### config.mk
export PLATFORM = ihp-sg13g2
export DESIGN_NAME = bus_arbiter_rr
export DESIGN_NICKNAME = d
export VERILOG_FILES = /design/src/rtl/bus_arbiter_rr_pkg.sv /design/src/rtl/bus_arbiter_rr_lane.sv /design/src/rtl/bus_arbiter_rr.sv
export SDC_FILE = /design/constraint.sdc
export NUM_CORES = 1
export LEC_CHECK = 0
export ABC_CLOCK_PERIOD_IN_PS = 1650
export BUFFER_PORTS_ARGS = -buffer_cell sg13g2_buf_4
export CORE_ASPECT_RATIO = 0.6
export CORE_UTILIZATION = 40
export DETAILED_ROUTE_END_ITERATION = 7
export PLACE_DENSITY = 0.8
export SLEW_MARGIN = 20
export SYNTH_ARGS = -nofsm -noshare
export SYNTH_HDL_FRONTEND = slang
export SYNTH_SLANG_ARGS = --single-unit
### constraint.sdc
create_clock -name clk -period 1.65 [get_ports clk]
set_clock_uncertainty 0.1 [all_clocks]
set_input_delay 0.33 -clock clk [delete_from_list [all_inputs] [get_ports clk]]
set_output_delay 0.33 -clock clk [all_outputs]
set_load 0.02 [all_outputs]
### src/rtl/bus_arbiter_rr_pkg.sv
// Shared types and constants for the multi-bus packet arbiter.
// Lane states, destination ID width and arbitration mode selectors.
package bus_arb_pkg;

  typedef enum logic [1:0] {
    IDLE = 2'd0,
    POP  = 2'd1,
    PUSH = 2'd2
  } lane_state_t;

  localparam int ID_W       = 8;
  localparam int MODE_FIXED = 0;
  localparam int MODE_RR    = 1;

endpackage

### src/rtl/bus_arbiter_rr_lane.sv
// One bus lane: arbitrates between device FIFOs, pops the winner's head packet,
// then pushes it to the decoded destination(s) or counts it as dropped.
module bus_arb_lane
  import bus_arb_pkg::*;
#(
  parameter int              drvrs     = 4,
  parameter int              pckg_sz   = 16,
  parameter logic [ID_W-1:0] broadcast = 8'hFF,
  parameter int              MODE      = MODE_RR
) (
  input  logic                             clk,
  input  logic                             reset,
  input  logic [drvrs-1:0]                 pndng,
  input  logic [drvrs-1:0][pckg_sz-1:0]    D_pop,
  output logic [drvrs-1:0]                 pop,
  output logic [drvrs-1:0]                 push,
  output logic [drvrs-1:0][pckg_sz-1:0]    D_push,
  output logic [ID_W-1:0]                  drop_cnt
);

  localparam int              SRC_W = $clog2(drvrs);
  localparam logic [SRC_W-1:0] LAST = SRC_W'(drvrs - 1);

  lane_state_t                   state_q, state_d;
  logic [SRC_W-1:0]              src_q, src_d;
  logic [SRC_W-1:0]              ptr_q, ptr_d;
  logic [pckg_sz-1:0]            pkt_q, pkt_d;
  logic [drvrs-1:0]              pop_q, pop_d;
  logic [drvrs-1:0]              push_q, push_d;
  logic [drvrs-1:0][pckg_sz-1:0] d_push_q, d_push_d;
  logic [ID_W-1:0]               drop_q, drop_d;

  logic [SRC_W-1:0]              base_s;
  logic [SRC_W-1:0]              grant_s;
  logic                          found_s;
  logic [ID_W-1:0]               dest_s;

  // Arbiter: first pending device at or after base, wrapping to the lowest index.
  always_comb begin
    base_s  = (MODE == MODE_RR) ? ptr_q : {SRC_W{1'b0}};
    grant_s = {SRC_W{1'b0}};
    found_s = 1'b0;
    for (int i = 0; i < drvrs; i++) begin
      if (!found_s && pndng[i] && (i >= int'(base_s))) begin
        grant_s = SRC_W'(i);
        found_s = 1'b1;
      end else begin
        found_s = found_s;
      end
    end
    for (int i = 0; i < drvrs; i++) begin
      if (!found_s && pndng[i]) begin
        grant_s = SRC_W'(i);
        found_s = 1'b1;
      end else begin
        found_s = found_s;
      end
    end
  end

  // Lane FSM: next state, pointer, packet capture, strobes and drop counting.
  always_comb begin
    state_d  = state_q;
    src_d    = src_q;
    ptr_d    = ptr_q;
    pkt_d    = pkt_q;
    pop_d    = {drvrs{1'b0}};
    push_d   = {drvrs{1'b0}};
    d_push_d = d_push_q;
    drop_d   = drop_q;
    dest_s   = pkt_q[pckg_sz-1 -: ID_W];
    case (state_q)
      IDLE: begin
        if (|pndng) begin
          state_d = POP;
          src_d   = grant_s;
          for (int d = 0; d < drvrs; d++) begin
            pop_d[d] = (SRC_W'(d) == grant_s);
          end
          if (MODE == MODE_RR) begin
            ptr_d = (grant_s == LAST) ? {SRC_W{1'b0}} : grant_s + 1'b1;
          end else begin
            ptr_d = ptr_q;
          end
        end else begin
          state_d = IDLE;
        end
      end
      POP: begin
        // The pushed data comes from the same value being latched this edge.
        state_d = PUSH;
        pkt_d   = D_pop[src_q];
        dest_s  = pkt_d[pckg_sz-1 -: ID_W];
        if (int'(dest_s) < drvrs) begin
          for (int d = 0; d < drvrs; d++) begin
            push_d[d]   = (d == int'(dest_s));
            d_push_d[d] = push_d[d] ? pkt_d : d_push_q[d];
          end
        end else if (dest_s == broadcast) begin
          for (int d = 0; d < drvrs; d++) begin
            push_d[d]   = (SRC_W'(d) != src_q);
            d_push_d[d] = push_d[d] ? pkt_d : d_push_q[d];
          end
        end else begin
          drop_d = (drop_q == 8'hFF) ? drop_q : drop_q + 8'd1;
        end
      end
      PUSH: begin
        state_d = IDLE;
      end
      default: begin
        state_d = IDLE;
      end
    endcase
  end

  // Lane state and registered outputs.
  always_ff @(posedge clk or negedge reset) begin
    if (!reset) begin
      state_q  <= IDLE;
      src_q    <= {SRC_W{1'b0}};
      ptr_q    <= {SRC_W{1'b0}};
      pkt_q    <= {pckg_sz{1'b0}};
      pop_q    <= {drvrs{1'b0}};
      push_q   <= {drvrs{1'b0}};
      d_push_q <= {(drvrs*pckg_sz){1'b0}};
      drop_q   <= 8'd0;
    end else begin
      state_q  <= state_d;
      src_q    <= src_d;
      ptr_q    <= ptr_d;
      pkt_q    <= pkt_d;
      pop_q    <= pop_d;
      push_q   <= push_d;
      d_push_q <= d_push_d;
      drop_q   <= drop_d;
    end
  end

  assign pop      = pop_q;
  assign push     = push_q;
  assign D_push   = d_push_q;
  assign drop_cnt = drop_q;

endmodule

### src/rtl/bus_arbiter_rr.sv
// Multi-bus packet arbiter top: one independent lane per bus, wiring only.
module bus_arbiter_rr
  import bus_arb_pkg::*;
#(
  parameter int              bits      = 1,
  parameter int              drvrs     = 4,
  parameter int              pckg_sz   = 16,
  parameter logic [ID_W-1:0] broadcast = 8'hFF,
  parameter int              MODE      = MODE_RR
) (
  input  logic                                      clk,
  input  logic                                      reset,
  input  logic [bits-1:0][drvrs-1:0]                pndng,
  input  logic [bits-1:0][drvrs-1:0][pckg_sz-1:0]   D_pop,
  output logic [bits-1:0][drvrs-1:0]                pop,
  output logic [bits-1:0][drvrs-1:0]                push,
  output logic [bits-1:0][drvrs-1:0][pckg_sz-1:0]   D_push,
  output logic [bits-1:0][ID_W-1:0]                 drop_cnt
);

  for (genvar b = 0; b < bits; b++) begin : g_lane
    bus_arb_lane #(
      .drvrs    (drvrs),
      .pckg_sz  (pckg_sz),
      .broadcast(broadcast),
      .MODE     (MODE)
    ) u_lane (
      .clk     (clk),
      .reset   (reset),
      .pndng   (pndng[b]),
      .D_pop   (D_pop[b]),
      .pop     (pop[b]),
      .push    (push[b]),
      .D_push  (D_push[b]),
      .drop_cnt(drop_cnt[b])
    );
  end

endmodule

# Yosys cells after proc, flatten, opt, wreduce, memory -nomap -nowiden
# Cells that the tools add are included.
# classes
n_addsub	2
n_mul	0
n_div	0
n_lt_le_gt_ge	5
eq_ne	17
shifts	0
n_mux	34
n_bitwise	3
n_reduce_logical	33
# ops
op	n
$mux W16	9
$mux W64	2
$bmux W16 S2	1
$mux W4	5
$reduce_and A4 Y1	5
$eq A3 B8 Y1 const A	2
$eq A8 B8 Y1 const B	2
$mux W2	7
$reduce_bool A2 Y1	6
$logic_and A1 B1 Y1	10
$mux W1	9
$add A8 B1 Y8 const B	1
$eq A2 B8 Y1 const A	1
$logic_not A8 Y1	1
$lt A8 B3 Y1 const B	1
$ne A2 B2 Y1 const B	4
$logic_not A1 Y1	7
$eq A2 B2 Y1 const A	2
$ge A1 B2 Y1 const A	2
$logic_not A2 Y1	2
$ne A2 B2 Y1 const A	2
$pmux W2 S2	1
$reduce_or A4 Y1	1
$lt A2 B3 Y1 const B	1
8 further kinds	10
# totals
ff_bits	86
latchBits	0
ramBits	0
romBits	0
in_bits	70
output_inout_bits	80
wordCells	104
memories	0

# Longest topological paths before layout
# Gate-level depths: netlist (run 1).
# logic_depth
depth_word	29
depth_mapped	9
ltp_nobuf	5

# Worst setup path before layout (run 1)
# No wires, ideal clock.
# synth_path
path_type	input to register
start	in D_pop[24] in the netlist's numbering
end	reg g_lane[0].u_lane.d_push_q, in the netlist g_lane[0].u_lane.D_push[54]
setup_ps	119
arrival_ps	1430
t_required_ps	1431
slack_ps	2
stages	6
n_path_buf	1
cell_sequence	mux4_1 nand4_1 nor4_2 a21oi_2 buf_8 mux2_1
# synth_via
elab_chain_cells	5
elab_cells_between_ends	10
cone_classes	order compare: 1; eq/ne: 3; mux: 3; reduce/logical: 3
# synth_lines
item	line_no	source
from (decl)	bus_arbiter_rr.sv:14	input logic [bits-1:0][drvrs-1:0][pckg_sz-1:0] D_pop,
$bmux W16 S2 *	bus_arbiter_rr_lane.sv:92	pkt_d = D_pop[src_q];
$mux W16 (implied by the code) *	bus_arbiter_rr_lane.sv:92	
$lt A8 B3 Y1, or another cell as far along	bus_arbiter_rr_lane.sv:94	if (int'(dest_s) < drvrs) begin
$ne A2 B2 Y1 (no line) or $reduce_bool A2 Y1 (tied branches)	--	
$reduce_and A4 Y1 (no line)	--	
to (signal assigned)	bus_arbiter_rr_lane.sv:126	d_push_q <= {(drvrs*pckg_sz){1'b0}};
to (signal assigned)	bus_arbiter_rr_lane.sv:135	d_push_q <= d_push_d;
to (decl)	bus_arbiter_rr_lane.sv:30	logic [drvrs-1:0][pckg_sz-1:0] d_push_q, d_push_d;
# Every way passes the cells marked *; elsewhere a longest branch is shown, timed or not. The select of a mux whose other input is x is not followed.
# A chain may end at the register's enable or synchronous reset.

# Final worst setup path (run 1)
# layout_path
start	reg g_lane[0].u_lane.src_q[0]
end	reg g_lane[0].u_lane.d_push_q, in the netlist g_lane[0].u_lane.D_push[42]
# layout_via
elab_chain_cells	5
elab_cells_between_ends	14
cone_classes	order compare: 1; eq/ne: 4; mux: 6; reduce/logical: 3
# layout_lines
item	line_no	source
from (decl)	bus_arbiter_rr_lane.sv:25	logic [SRC_W-1:0] src_q, src_d;
from (signal assigned)	bus_arbiter_rr_lane.sv:121	src_q <= {SRC_W{1'b0}};
from (signal assigned)	bus_arbiter_rr_lane.sv:130	src_q <= src_d;
$bmux W16 S2	bus_arbiter_rr_lane.sv:92	
$mux W16 (implied by the code)	bus_arbiter_rr_lane.sv:92	
$lt A8 B3 Y1, or another cell as far along	bus_arbiter_rr_lane.sv:94	
$ne A2 B2 Y1 (no line), or another cell as far along	--	
$reduce_and A4 Y1 (no line) or $mux W64 (tied branches)	--	
# Several ways; a longest one is shown, not always the timed one. The select of a mux whose other input is x is not followed.

==> results of run 1 <==
==> cell type report <==
cell class / instances / area (sq um) / share of cell area (%)
sequential: 86 / 4210 / 40.6
clock buffer: 17 / 749 / 7.21
timing repair buffer: 218 / 2840 / 27.3
multi-input combinational: 166 / 2500 / 24.0
inverter: 7 / 38.1 / 0.367
clock inverter: 10 / 54.4 / 0.524
==> placed cells by master (no fill, tap or decap) <==
cell type,instances
mux4_1,16
nand2_1,4
o21ai_1,3
or2_1,6
nor4_2,4
and3_1,1
a21oi_1,7
a21o_1,28
buf_2,13
xnor2_1,7
a22oi_1,2
buf_16,16
and2_2,1
a21oi_2,1
buf_8,8
buf_4,154
nand4_1,10
inv_1,17
mux2_1,34
nor2b_2,2
dfrbpq_1,85
buf_1,44
nor2b_1,3
and2_1,7
dfrbpq_2,1
nor3_1,8
nand3_1,5
nand3b_1,1
and4_1,1
nor2_1,7
nand2b_1,8
==> critical path, stage by stage, from the launching register on <==
cell	delay, ps
dfrbpq_2	190
buf_8	90
mux4_1	250
nor4_2	180
buf_2	130
buf_8	70
and2_2	110
a22oi_1	60
buf_4	100
buf_4	90
a21o_1	120
==> through the flow <==
| stage | hold slack (ps) | TNS [ps] | std cells |
|---|---|---|---|
| 2_1_floorplan | 173 | 0 | 275 |
| 3_3_place_gp | 176 | -4150 | 466 |
| 3_5_place_dp | 184 | -5130 | 466 |
| 4_1_cts | 146 | 0 | 496 |
| 5_1_grt | 157 | -880 | 504 |
| 6_report | 148 | 0 | 504 |
==> routing by layer <==
layer	global-route usage [%]	vias up
Metal1	-	1542
Metal2	16.5	1310
Metal3	14.0	31
Metal4	0	0
Metal5	0	-
==> report_power, final <==
part,switching [mW],internal (mW)
clock,0.647,1.47
combinational,1.39,1.78
sequential,0.366,4.07
==> flip-flops by register name, summed over array words and instances (netlist names) <==
| register | count |
|---|---|
| g_lane.u_lane.push | 4 |
| g_lane.u_lane.src_q | 2 |
| g_lane.u_lane.base_s | 2 |
| g_lane.u_lane.D_push | 64 |
| g_lane.u_lane.drop_cnt | 8 |
| g_lane.u_lane.state_q | 2 |
| g_lane.u_lane.pop | 4 |
==> repair_timing <==
action / 4_1_cts / 5_1_grt
resized for setup: 5 / 8
hold endpoints to repair: 0 / 0
pin swaps: 3 / 4
setup endpoints to repair: 48 / 64
setup buffers: 3 / 10
==> worst paths after layout <==
| kind | startpoint | end | slack (ps) | depth (start not counted) |
|---|---|---|---|---|
| max in group asynchronous | reset | g_lane[0].u_lane.D_push[2] | 790 | 3 |
| worst max-delay path | g_lane[0].u_lane.src_q[0] | g_lane[0].u_lane.D_push[42] | 40 | 10 |
| worst min register to register | g_lane[0].u_lane.D_push[56] | g_lane[0].u_lane.D_push[56] | 190 | 1 |
| min in group asynchronous | reset | g_lane[0].u_lane.D_push[60] | 290 | 2 |
| worst min-delay path | pndng[1] | g_lane[0].u_lane.pop[1] | 150 | 3 |
| worst max register to register | g_lane[0].u_lane.src_q[0] | g_lane[0].u_lane.D_push[42] | 40 | 10 |
==> cell families (layout without fill, tap and decap cells) <==
group / count (synthesis) / count (layout) / share of synthesized area [%]
simple gates: 68 / 68 / 9.58
xor+xnor: 7 / 7 / 1.46
compound gates: 41 / 41 / 6.92
mux: 50 / 50 / 17.6
buf+inv: 23 / 252 / 4.01
flops: 86 / 86 / 60.4
==> cells in the mapped netlist (2+ instances only) <==
cell type	number
a21o_1	28
a21oi_1	7
a22oi_1	2
and2_1	8
buf_1	6
buf_4	5
buf_8	3
dfrbpq_1	86
inv_1	7
mux2_1	34
mux4_1	16
nand2_1	4
nand2b_1	8
nand3_1	5
nand4_1	10
nor2_1	7
nor2b_1	5
nor3_1	8
nor4_2	3
o21ai_1	3
or2_1	6
xnor2_1	7
==> metrics, run 1 <==
nature of the critical path startpoint=register; port bufs=around 150; # clock sinks=between 80 and 90; GPL Wtd Cong=0.595; share of the synthesized area in the top cell type=60.4%; CP endpoint kind=register; vias in the first global route=approximately 3100; Metal3 wire len=8.18 mm; DR iter-0 viols=124; Layout Utilization=between 60% and 70%; Metal4 WL=between 150 and 200 um; # setup viols final=0; Detail Route Antenna Nets=0; Synth area leader=dfrbpq_1; H-Tree Depth=4; Tapcells=0; area post-placement=0.00943 sq mm; final hold vios=0; vias per inst=~5.7; crit share post-route=97.7%; layout net count=566; Clock transition at path regs=30 ps; fin area=approximately 0.010 sq mm; CP required=1730 ps; max-fanout violation count=1; Initial Util=41.7%; number of diodes=0; Fmax=roughly 0.62 GHz; Slew Limit Fails=0; GRT Residual Overflow=0; post-route DRC violation count=0; Die Y=137 um; Top FF cell, synth=dfrbpq_1; RSZ-0062 raised after global routing=true; CTS tree=done; Pre-antenna DRT Iters=4; post-DR wirelength/cell=31.6 um; P_leak=500 nW; Root Buffer Master=buf_8; HPWL Detailed=13.1 mm; largest net degree at the start of global routing=17; Yosys cell types=29; clk buf depth=2; Die ar.=0.0282 sq mm; I/O pin count=150; FF+latch count, synth=86; Final Critical Period=1610 ps; initial antenna violation count=0; crit path max fanout=8; # rows=26; global-route wire length before repair=23.6 mm; WL final=15.9 mm; Synth Net Count=around 350; Syn Inst Count=275; CTS Buf Count=17; core footprint=0.0167 sq mm; Pwr Total=just under 10 mW; Metal2 wire length=about 7.6 mm; failing checks=fanout limit; syn avg cell area=roughly 25 sq um; class of the worst hold path=in2reg; fraction of layout cells with a size suffix above 1=39.7%; DP Worst Slack=-143 ps; critical path data arrival time=1690 ps; Crit Path Class=reg2reg; worst-margin pin slew=slightly above 400 ps; max-cap viol count=0; fillcell total=780; via count=a little under 3000; Area Growth Syn to Fin=49.1%; outcome=finished with violations; Worst-Skew Late Latency=290 ps; final worst setup slack=38.4 ps; normalized max-slew margin=83.9%; Synth warnings=1; pwr dens=936 mW/mm^2; register area share after synthesis=a little over 60%; largest cells by area after synthesis=dfrbpq_1, mux2_1, mux4_1; Post-Syn Area=0.00697 sq mm; Tot GR Track Use=7.58%; Chip Width=205 um; maximum VDD drop=18.6 mV; Top Layer Used=Metal4; hold buffers post-CTS=0
No activity file was read; power rests on OpenSTA's default activity.
==> run 2: changes to the inputs <==
- ABC_AREA: unset -> 1
- CORE_MARGIN: unset -> 24
- PLACE_DENSITY: 0.8 -> 0.79
==> run 2 against run 1 <==
Effect of this change: the flow still finishes with violations (fanout limit); sequential share of layout area is 3.2 points lower; first-iteration DRC count up 88%; worst setup slack worse by 22 ps; cell area rose by 8.5%; final cell count rose by 41%; largest power group unchanged; area after synthesis up 11%; maximum frequency shrank 1.4%.
==> metrics, run 2 <==
Critical Path Source=g_lane[0].u_lane.src_q[1] (was g_lane[0].u_lane.src_q[0]); post-DR wirelength/cell=29.3 um (was 31.6 um); Worst-Skew Late Latency=290 ps (about the same); global-route wire length before repair=30.5 mm (was 23.6 mm); Clock transition at path regs=30 ps (about the same); fillcell total=929 (was 780); commonest non-fill, non-tap cell in the layout=buf_4 (unchanged); fraction of layout cells with a size suffix above 1=43.1% (was 39.7%); core footprint=0.0183 sq mm (was 0.0167 sq mm); pwr dens=840 mW/mm^2 (was 936 mW/mm^2); largest cells by area after synthesis=dfrbpq_1, nand2_1, nand2_2 (was dfrbpq_1, mux2_1, mux4_1); Crit Path Class=reg2reg (unchanged); Post-Syn Area=0.00777 sq mm (was 0.00697 sq mm); Syn Inst Count=472 (was 275); Synth area leader=dfrbpq_1 (unchanged); RSZ-0062 raised after global routing=true (unchanged); Top FF cell, synth=dfrbpq_1 (unchanged); # setup viols final=0 (unchanged); Largest stage delay, worst path=220 ps (was 250 ps); Critical Path Sink=g_lane[0].u_lane.D_push[52] (was g_lane[0].u_lane.D_push[42]); Synth warnings=1 (unchanged); most frequent CP cell=nand2_2; worst r2r dst=g_lane[0].u_lane.D_push[52] (was g_lane[0].u_lane.D_push[42]); Die Y=156 um (was 137 um); vias in the first global route=4254 (was 3146); hold buffers post-CTS=0 (unchanged); Slew Limit Fails=0 (unchanged); layout net count=772 (was 566); Synth top cells by count=nand2_1, dfrbpq_1, nand2_2 (was dfrbpq_1, mux2_1, a21o_1); GPL Wtd Cong=0.625 (was 0.595); CTS Buf Count=17 (unchanged); number of diodes=0 (unchanged); largest net degree at the start of global routing=17 (unchanged); critical path data arrival time=1710 ps (was 1690 ps); Metal2 wire length=9.67 mm (was 7.61 mm); Synth Net Count=542 (was 345); vias per inst=5.62 (was 5.72); failing checks=fanout limit (unchanged); initial antenna violation count=0 (unchanged); syn avg cell area=16.5 sq um (was 25.3 sq um); reg2reg path depth=13 (was 10); share of the synthesized area in the top cell type=54.2% (was 60.4%); CP required=1730 ps (about the same); WL final=20.8 mm (was 15.9 mm); nature of the critical path startpoint=register (unchanged); register area share after synthesis=54.2% (was 60.4%); GRT Residual Overflow=0 (unchanged); maximum VDD drop=34.0 mV (was 18.6 mV); Layout Utilization=61.5% (was 62.2%); P_leak=546 nW (was 500 nW); final hold vios=0 (unchanged); Pre-antenna DRT Iters=4 (unchanged); Root Buffer Master=buf_8 (unchanged); crit path max fanout=8 (unchanged); max-cap viol count=0 (unchanged); Metal3 wire len=10.4 mm (was 8.18 mm); FF+latch count, synth=86 (unchanged); normalized max-slew margin=90.1% (was 83.9%); Detail Route Antenna Nets=0 (unchanged); Yosys cell types=24 (was 29); Metal4 WL=726 um (was 156 um); HPWL Detailed=16.8 mm (was 13.1 mm); worst r2r src=g_lane[0].u_lane.src_q[1] (was g_lane[0].u_lane.src_q[0]); # rows=27 (was 26); crit path max-delay cell type=dfrbpq_2 (was mux4_1); Reg2Reg Setup Slack=20 ps (was 40 ps); max-fanout violation count=1 (unchanged); Tapcells=0 (unchanged); CTS tree=done (unchanged); Tot GR Track Use=7.76% (was 7.58%); most frequent cells in the layout=buf_4, nand2_1, nand2_2 (was buf_4, dfrbpq_1, buf_1); worst hold margin=119 ps (was 148 ps); CP endpoint kind=register (unchanged); I/O pin count=150 (unchanged); Fmax=0.612 GHz (was 0.621 GHz); via count=3989 (was 2883); crit share post-route=99.0% (was 97.7%); Initial Util=42.4% (was 41.7%); # clock sinks=86 (unchanged); DR iter-0 viols=233 (was 124); H-Tree Depth=4 (unchanged); CP Cell Sequence=nor2_2, buf_1, nand2_2, nand2_2, nor2_2, inv_2, nand2_2, nor2_2, nand3_1, nand2_2, buf_1, nand3_1, nand2_1 (was buf_8, mux4_1, nor4_2, buf_2, buf_8, and2_2, a22oi_1, buf_4, buf_4, a21o_1); most common cell in the netlist=nand2_1 (was dfrbpq_1); max reg flops=64 (unchanged); worst-margin pin slew=248 ps (was 403 ps); Chip Width=228 um (was 205 um); Die ar.=0.0355 sq mm (was 0.0282 sq mm); port bufs=149 (unchanged); Final Critical Period=1630 ps (was 1610 ps); post-route DRC violation count=0 (unchanged); outcome=finished with violations (unchanged); clk buf depth=2 (unchanged); class of the worst hold path=in2reg (unchanged); Area Growth Syn to Fin=45.2% (was 49.1%)
run 2: changes by cell type in the layout (fill, tap and decap cells not counted), moves of 12 or more:
cell	before	now
nand2_1	4	101
nand2_2	0	91
nand3_1	5	67
mux2_1	34	0
a21o_1	28	0
mux4_1	16	0
a22oi_1	2	17
nor2b_1	3	18
nor2_2	0	12
run 2: power by group:
part	switching, mW	internal (mW)
combinational	1.84	1.35
clock	0.663	1.47
sequential	0.327	3.82
total	2.83	6.64
run 2: kinds of logic after synthesis:
family | count (synthesis) | synth area share [%]
AO/OA/AOI/OAI | 27 | 3.68
XOR/XNOR | 7 | 1.31
buffers and inverters | 40 | 5.47
flip-flops | 86 | 54.2
AND/OR/NAND/NOR | 312 | 35.3
run 2: area by class of cell:
type	count	area [sq um]	share of cell area, %
clock buffers	17	749	6.65
flip-flops and latches	86	4220	37.4
multi-input cells	346	3210	28.5
repair buffers	228	2900	25.7
clock inverters	10	54.4	0.483
inverters	23	147	1.30
run 2: metrics by stage:
stage / instances / cell area, sq um / power (mW) / setup slack [ps] / TNS, ps
after floorplan: 472 / 7770 / 5.78 / 195 / 0
after global placement: 653 / 10000 / 7.04 / -3.71 / -3.71
after detailed placement: 653 / 10000 / 7.16 / -63.9 / -1120
after CTS: 680 / 10900 / 9.31 / 1.31 / 0
after global routing: 710 / 11300 / 9.95 / -100 / -3380
final: 710 / 11300 / 9.47 / 15.9 / 0
run 2: critical path, delay by kind of cell (launching register included):
kind | cells | cell delay (ps)
and+or+nand+nor | 10 | 870
buffers and inverters | 3 | 310
DFF | 1 | 220
run 2: worst min-delay path by stage:
| stage | slack [ps] | from | endpoint | cells past startpoint |
|---|---|---|---|---|
| after detailed placement | 180 | g_lane[0].u_lane.state_q[1] | g_lane[0].u_lane.state_q[1] | 1 |
| final | 120 | pndng[2] | g_lane[0].u_lane.pop[2] | 3 |
| after global placement | 180 | g_lane[0].u_lane.D_push[41] | g_lane[0].u_lane.D_push[41] | 1 |
| after floorplan | 180 | g_lane[0].u_lane.base_s[0] | g_lane[0].u_lane.base_s[0] | 2 |
| after global routing | 100 | pndng[1] | g_lane[0].u_lane.pop[1] | 3 |
| after CTS | 110 | pndng[1] | g_lane[0].u_lane.pop[1] | 3 |
run 2: routing by layer:
metal	global-route usage (%)	part of all wire (%)
Metal5	0	0
Metal4	0.201	3.5
Metal3	14.0	50
Metal2	17.1	46
run 2: timing repair:
| action | in CTS | in global routing |
|---|---|---|
| hold endpoints to repair | 0 | 0 |
| endpoints found under the setup margin | 50 | 68 |
| setup buffers | 0 | 30 |
| gates resized for setup | 2 | 44 |
| pin swaps | 1 | 19 |
==> run 3: changes to the inputs <==
- BUFFER_PORTS_ARGS: -buffer_cell sg13g2_buf_4 -> unset
- DONT_BUFFER_PORTS: unset -> 1
- PLACE_DENSITY: 0.79 -> 0.69
- SETUP_SLACK_MARGIN: unset -> 0.05
==> run 3 against run 2 <==
Effect of this change: the flow still finishes with violations (fanout limit); worst setup slack better by 13 ps; core utilization down 10 points; total power decreased by 5.8%; first-iteration DRC count shrank 7.3%; non-clock buffer count is 146 lower; cell area down 16%; die area unchanged; routed wire length down 8.7%; sequential share of layout area increased by 7.3 points; flip-flop and latch count is the same; largest cell class unchanged.
==> metrics, run 3 (synthesized netlist as in run 2, its figures left out) <==
I/O pin count=150 (unchanged); Clk pwr share=24.1% (was 22.5%); vias per inst=5.96 (was 5.62); Fmax=0.617 GHz (was 0.612 GHz); commonest non-fill, non-tap cell in the layout=nand2_2 (was buf_4); fraction of layout cells with a size suffix above 1=39.0% (was 43.1%); Pint=6.17 mW (was 6.64 mW); CTS Buf Count=17 (unchanged); final hold vios=0 (unchanged); most frequent CP cell=nand2_2 (unchanged); port bufs=0 (was 149); hold depth=2 (was 3); crit share post-route=98.2% (was 99.0%); CP required=1740 ps (was 1730 ps); worst r2r dst=g_lane[0].u_lane.D_push[15] (was g_lane[0].u_lane.D_push[52]); CP endpoint kind=register (unchanged); Hold EP=g_lane[0].u_lane.pop[1] (was g_lane[0].u_lane.pop[2]); Detail Route Antenna Nets=0 (unchanged); Die ar.=0.0355 sq mm (unchanged); min-delay src=pndng[1] (was pndng[2]); reg2reg path depth=13 (unchanged); largest net degree at the start of global routing=87 (was 17); clk buf depth=2 (unchanged); DR iter-0 viols=216 (was 233); Comb pwr share=24.6% (was 33.8%); Largest stage delay, worst path=220 ps (about the same); # setup viols final=0 (unchanged); worst-margin pin slew=230 ps (was 248 ps); Sw Share=30.9% (was 29.9%); CTS tree=done (unchanged); nature of the critical path startpoint=register (unchanged); WL final=19.0 mm (was 20.8 mm); Pre-antenna DRT Iters=4 (unchanged); RSZ-0062 raised after global routing=true (unchanged); critical path data arrival time=1710 ps (about the same); Area Growth Syn to Fin=21.6% (was 45.2%); normalized max-slew margin=90.8% (was 90.1%); pwr dens=945 mW/mm^2 (was 840 mW/mm^2); class of the worst hold path=in2reg (unchanged); via count=3362 (was 3989); H-Tree Depth=4 (unchanged); Chip Width=228 um (unchanged); HPWL Detailed=14.7 mm (was 16.8 mm); max-fanout violation count=1 (unchanged); Clock transition at path regs=30 ps (about the same); outcome=finished with violations (unchanged); Sequential Power Share=51.3% (was 43.7%); global-route wire length before repair=26.7 mm (was 30.5 mm); crit path max-delay cell type=dfrbpq_2 (unchanged); P_sw=2.76 mW (was 2.83 mW); Die Y=156 um (unchanged); Tot GR Track Use=6.97% (was 7.76%); Reg2Reg Setup Slack=30 ps (was 20 ps); Worst-Skew Late Latency=310 ps (was 290 ps); worst r2r src=g_lane[0].u_lane.src_q[0] (was g_lane[0].u_lane.src_q[1]); post-DR wirelength/cell=33.7 um (was 29.3 um); P_leak=620 nW (was 546 nW); GRT Residual Overflow=0 (unchanged); failing checks=fanout limit (unchanged); post-route DRC violation count=0 (unchanged); GPL Wtd Cong=0.637 (was 0.625); Crit Path Class=reg2reg (unchanged); crit path max fanout=8 (unchanged); initial antenna violation count=0 (unchanged); Tapcells=0 (unchanged); Root Buffer Master=buf_8 (unchanged); max reg flops=64 (unchanged); number of diodes=0 (unchanged); Slew Limit Fails=0 (unchanged); # clock sinks=86 (unchanged); most frequent cells in the layout=nand2_2, dfrbpq_1, nand3_1 (was buf_4, nand2_1, nand2_2); worst hold margin=34.8 ps (was 119 ps); vias in the first global route=3498 (was 4254); Layout Utilization=51.5% (was 61.5%); # rows=27 (unchanged); core footprint=0.0183 sq mm (unchanged); CP Cell Sequence=inv_2, nand2_1, nor2b_1, nor2_2, nand2_2, nand2_2, nor2_2, nand3_1, nand2_2, buf_1, nand3_1, buf_4, nand2_1 (was nor2_2, buf_1, nand2_2, nand2_2, nor2_2, inv_2, nand2_2, nor2_2, nand3_1, nand2_2, buf_1, nand3_1, nand2_1); Final Critical Period=1620 ps (was 1630 ps); max-cap viol count=0 (unchanged); Initial Util=42.4% (unchanged); layout net count=626 (was 772); maximum VDD drop=23.9 mV (was 34.0 mV)
-- run 3: metal layers --
layer	global-route usage, %	up-vias	part of all wire (%)	routed length [um]
Metal4	0	0	2.1	391
Metal3	12.9	63	50	9550
Metal2	15.1	1524	48	9050
Metal1	-	1775	-	-
Metal5	0	-	0	0
-- run 3: power by group through the flow --
stage	clock [mW]	sequential, mW	combinational (mW)
floorplan	0	4.42	1.37
global placement	0	4.61	1.68
detailed placement	0	4.62	1.75
CTS	2.19	4.60	1.77
global route	2.28	4.68	2.43
finish	2.15	4.58	2.19
-- run 3: worst max-delay path by stage --
stage | startpoint | slack [ps] | endpoint | cells past startpoint
finish | g_lane[0].u_lane.src_q[0] | 30 | g_lane[0].u_lane.D_push[15] | 13
global route | g_lane[0].u_lane.src_q[1] | -150 | g_lane[0].u_lane.D_push[0] | 13
CTS | g_lane[0].u_lane.src_q[0] | 50 | g_lane[0].u_lane.D_push[50] | 14
detailed placement | g_lane[0].u_lane.src_q[0] | -30 | g_lane[0].u_lane.D_push[50] | 13
global placement | g_lane[0].u_lane.src_q[1] | 20 | g_lane[0].u_lane.D_push[15] | 13
floorplan | g_lane[0].u_lane.src_q[1] | 200 | g_lane[0].u_lane.D_push[10] | 13
-- run 3: through the flow --
step | TNS (ps) | worst slack, ps | area, sq um | power (mW) | cells
floorplan | 0 | 195 | 7770 | 5.78 | 472
global placement | 0 | 22.2 | 7790 | 6.29 | 494
detailed placement | -184 | -28.6 | 7790 | 6.37 | 494
CTS | 0 | 53.5 | 8620 | 8.56 | 524
global route | -4700 | -148 | 9440 | 9.40 | 564
finish | 0 | 29.1 | 9440 | 8.92 | 564
-- run 3: repair_timing --
item                                    4_1_cts  5_1_grt
hold buffers                                  0        0
pin swaps                                     1       25
endpoints found under the hold margin         0        0
resized for setup                             2      123
setup buffers                                 3       41
endpoints found under the setup margin       57       76
-- run 3: cell type report --
class                   instances  area (sq um)
clock inverters                10          54.4
inverters                      23           156
clock buffers                  17           749
flip-flops and latches         86          4220
fillers                      1043          8880
repair buffers                 82           862
multi-input cells             346          3410
-- run 3: worst max-delay path: cells and delay by family, from the launching register on --
family                 cells  cell delay [ps]
and+or+nand+nor           10              880
buffers and inverters      3              320
DFF                        1              220
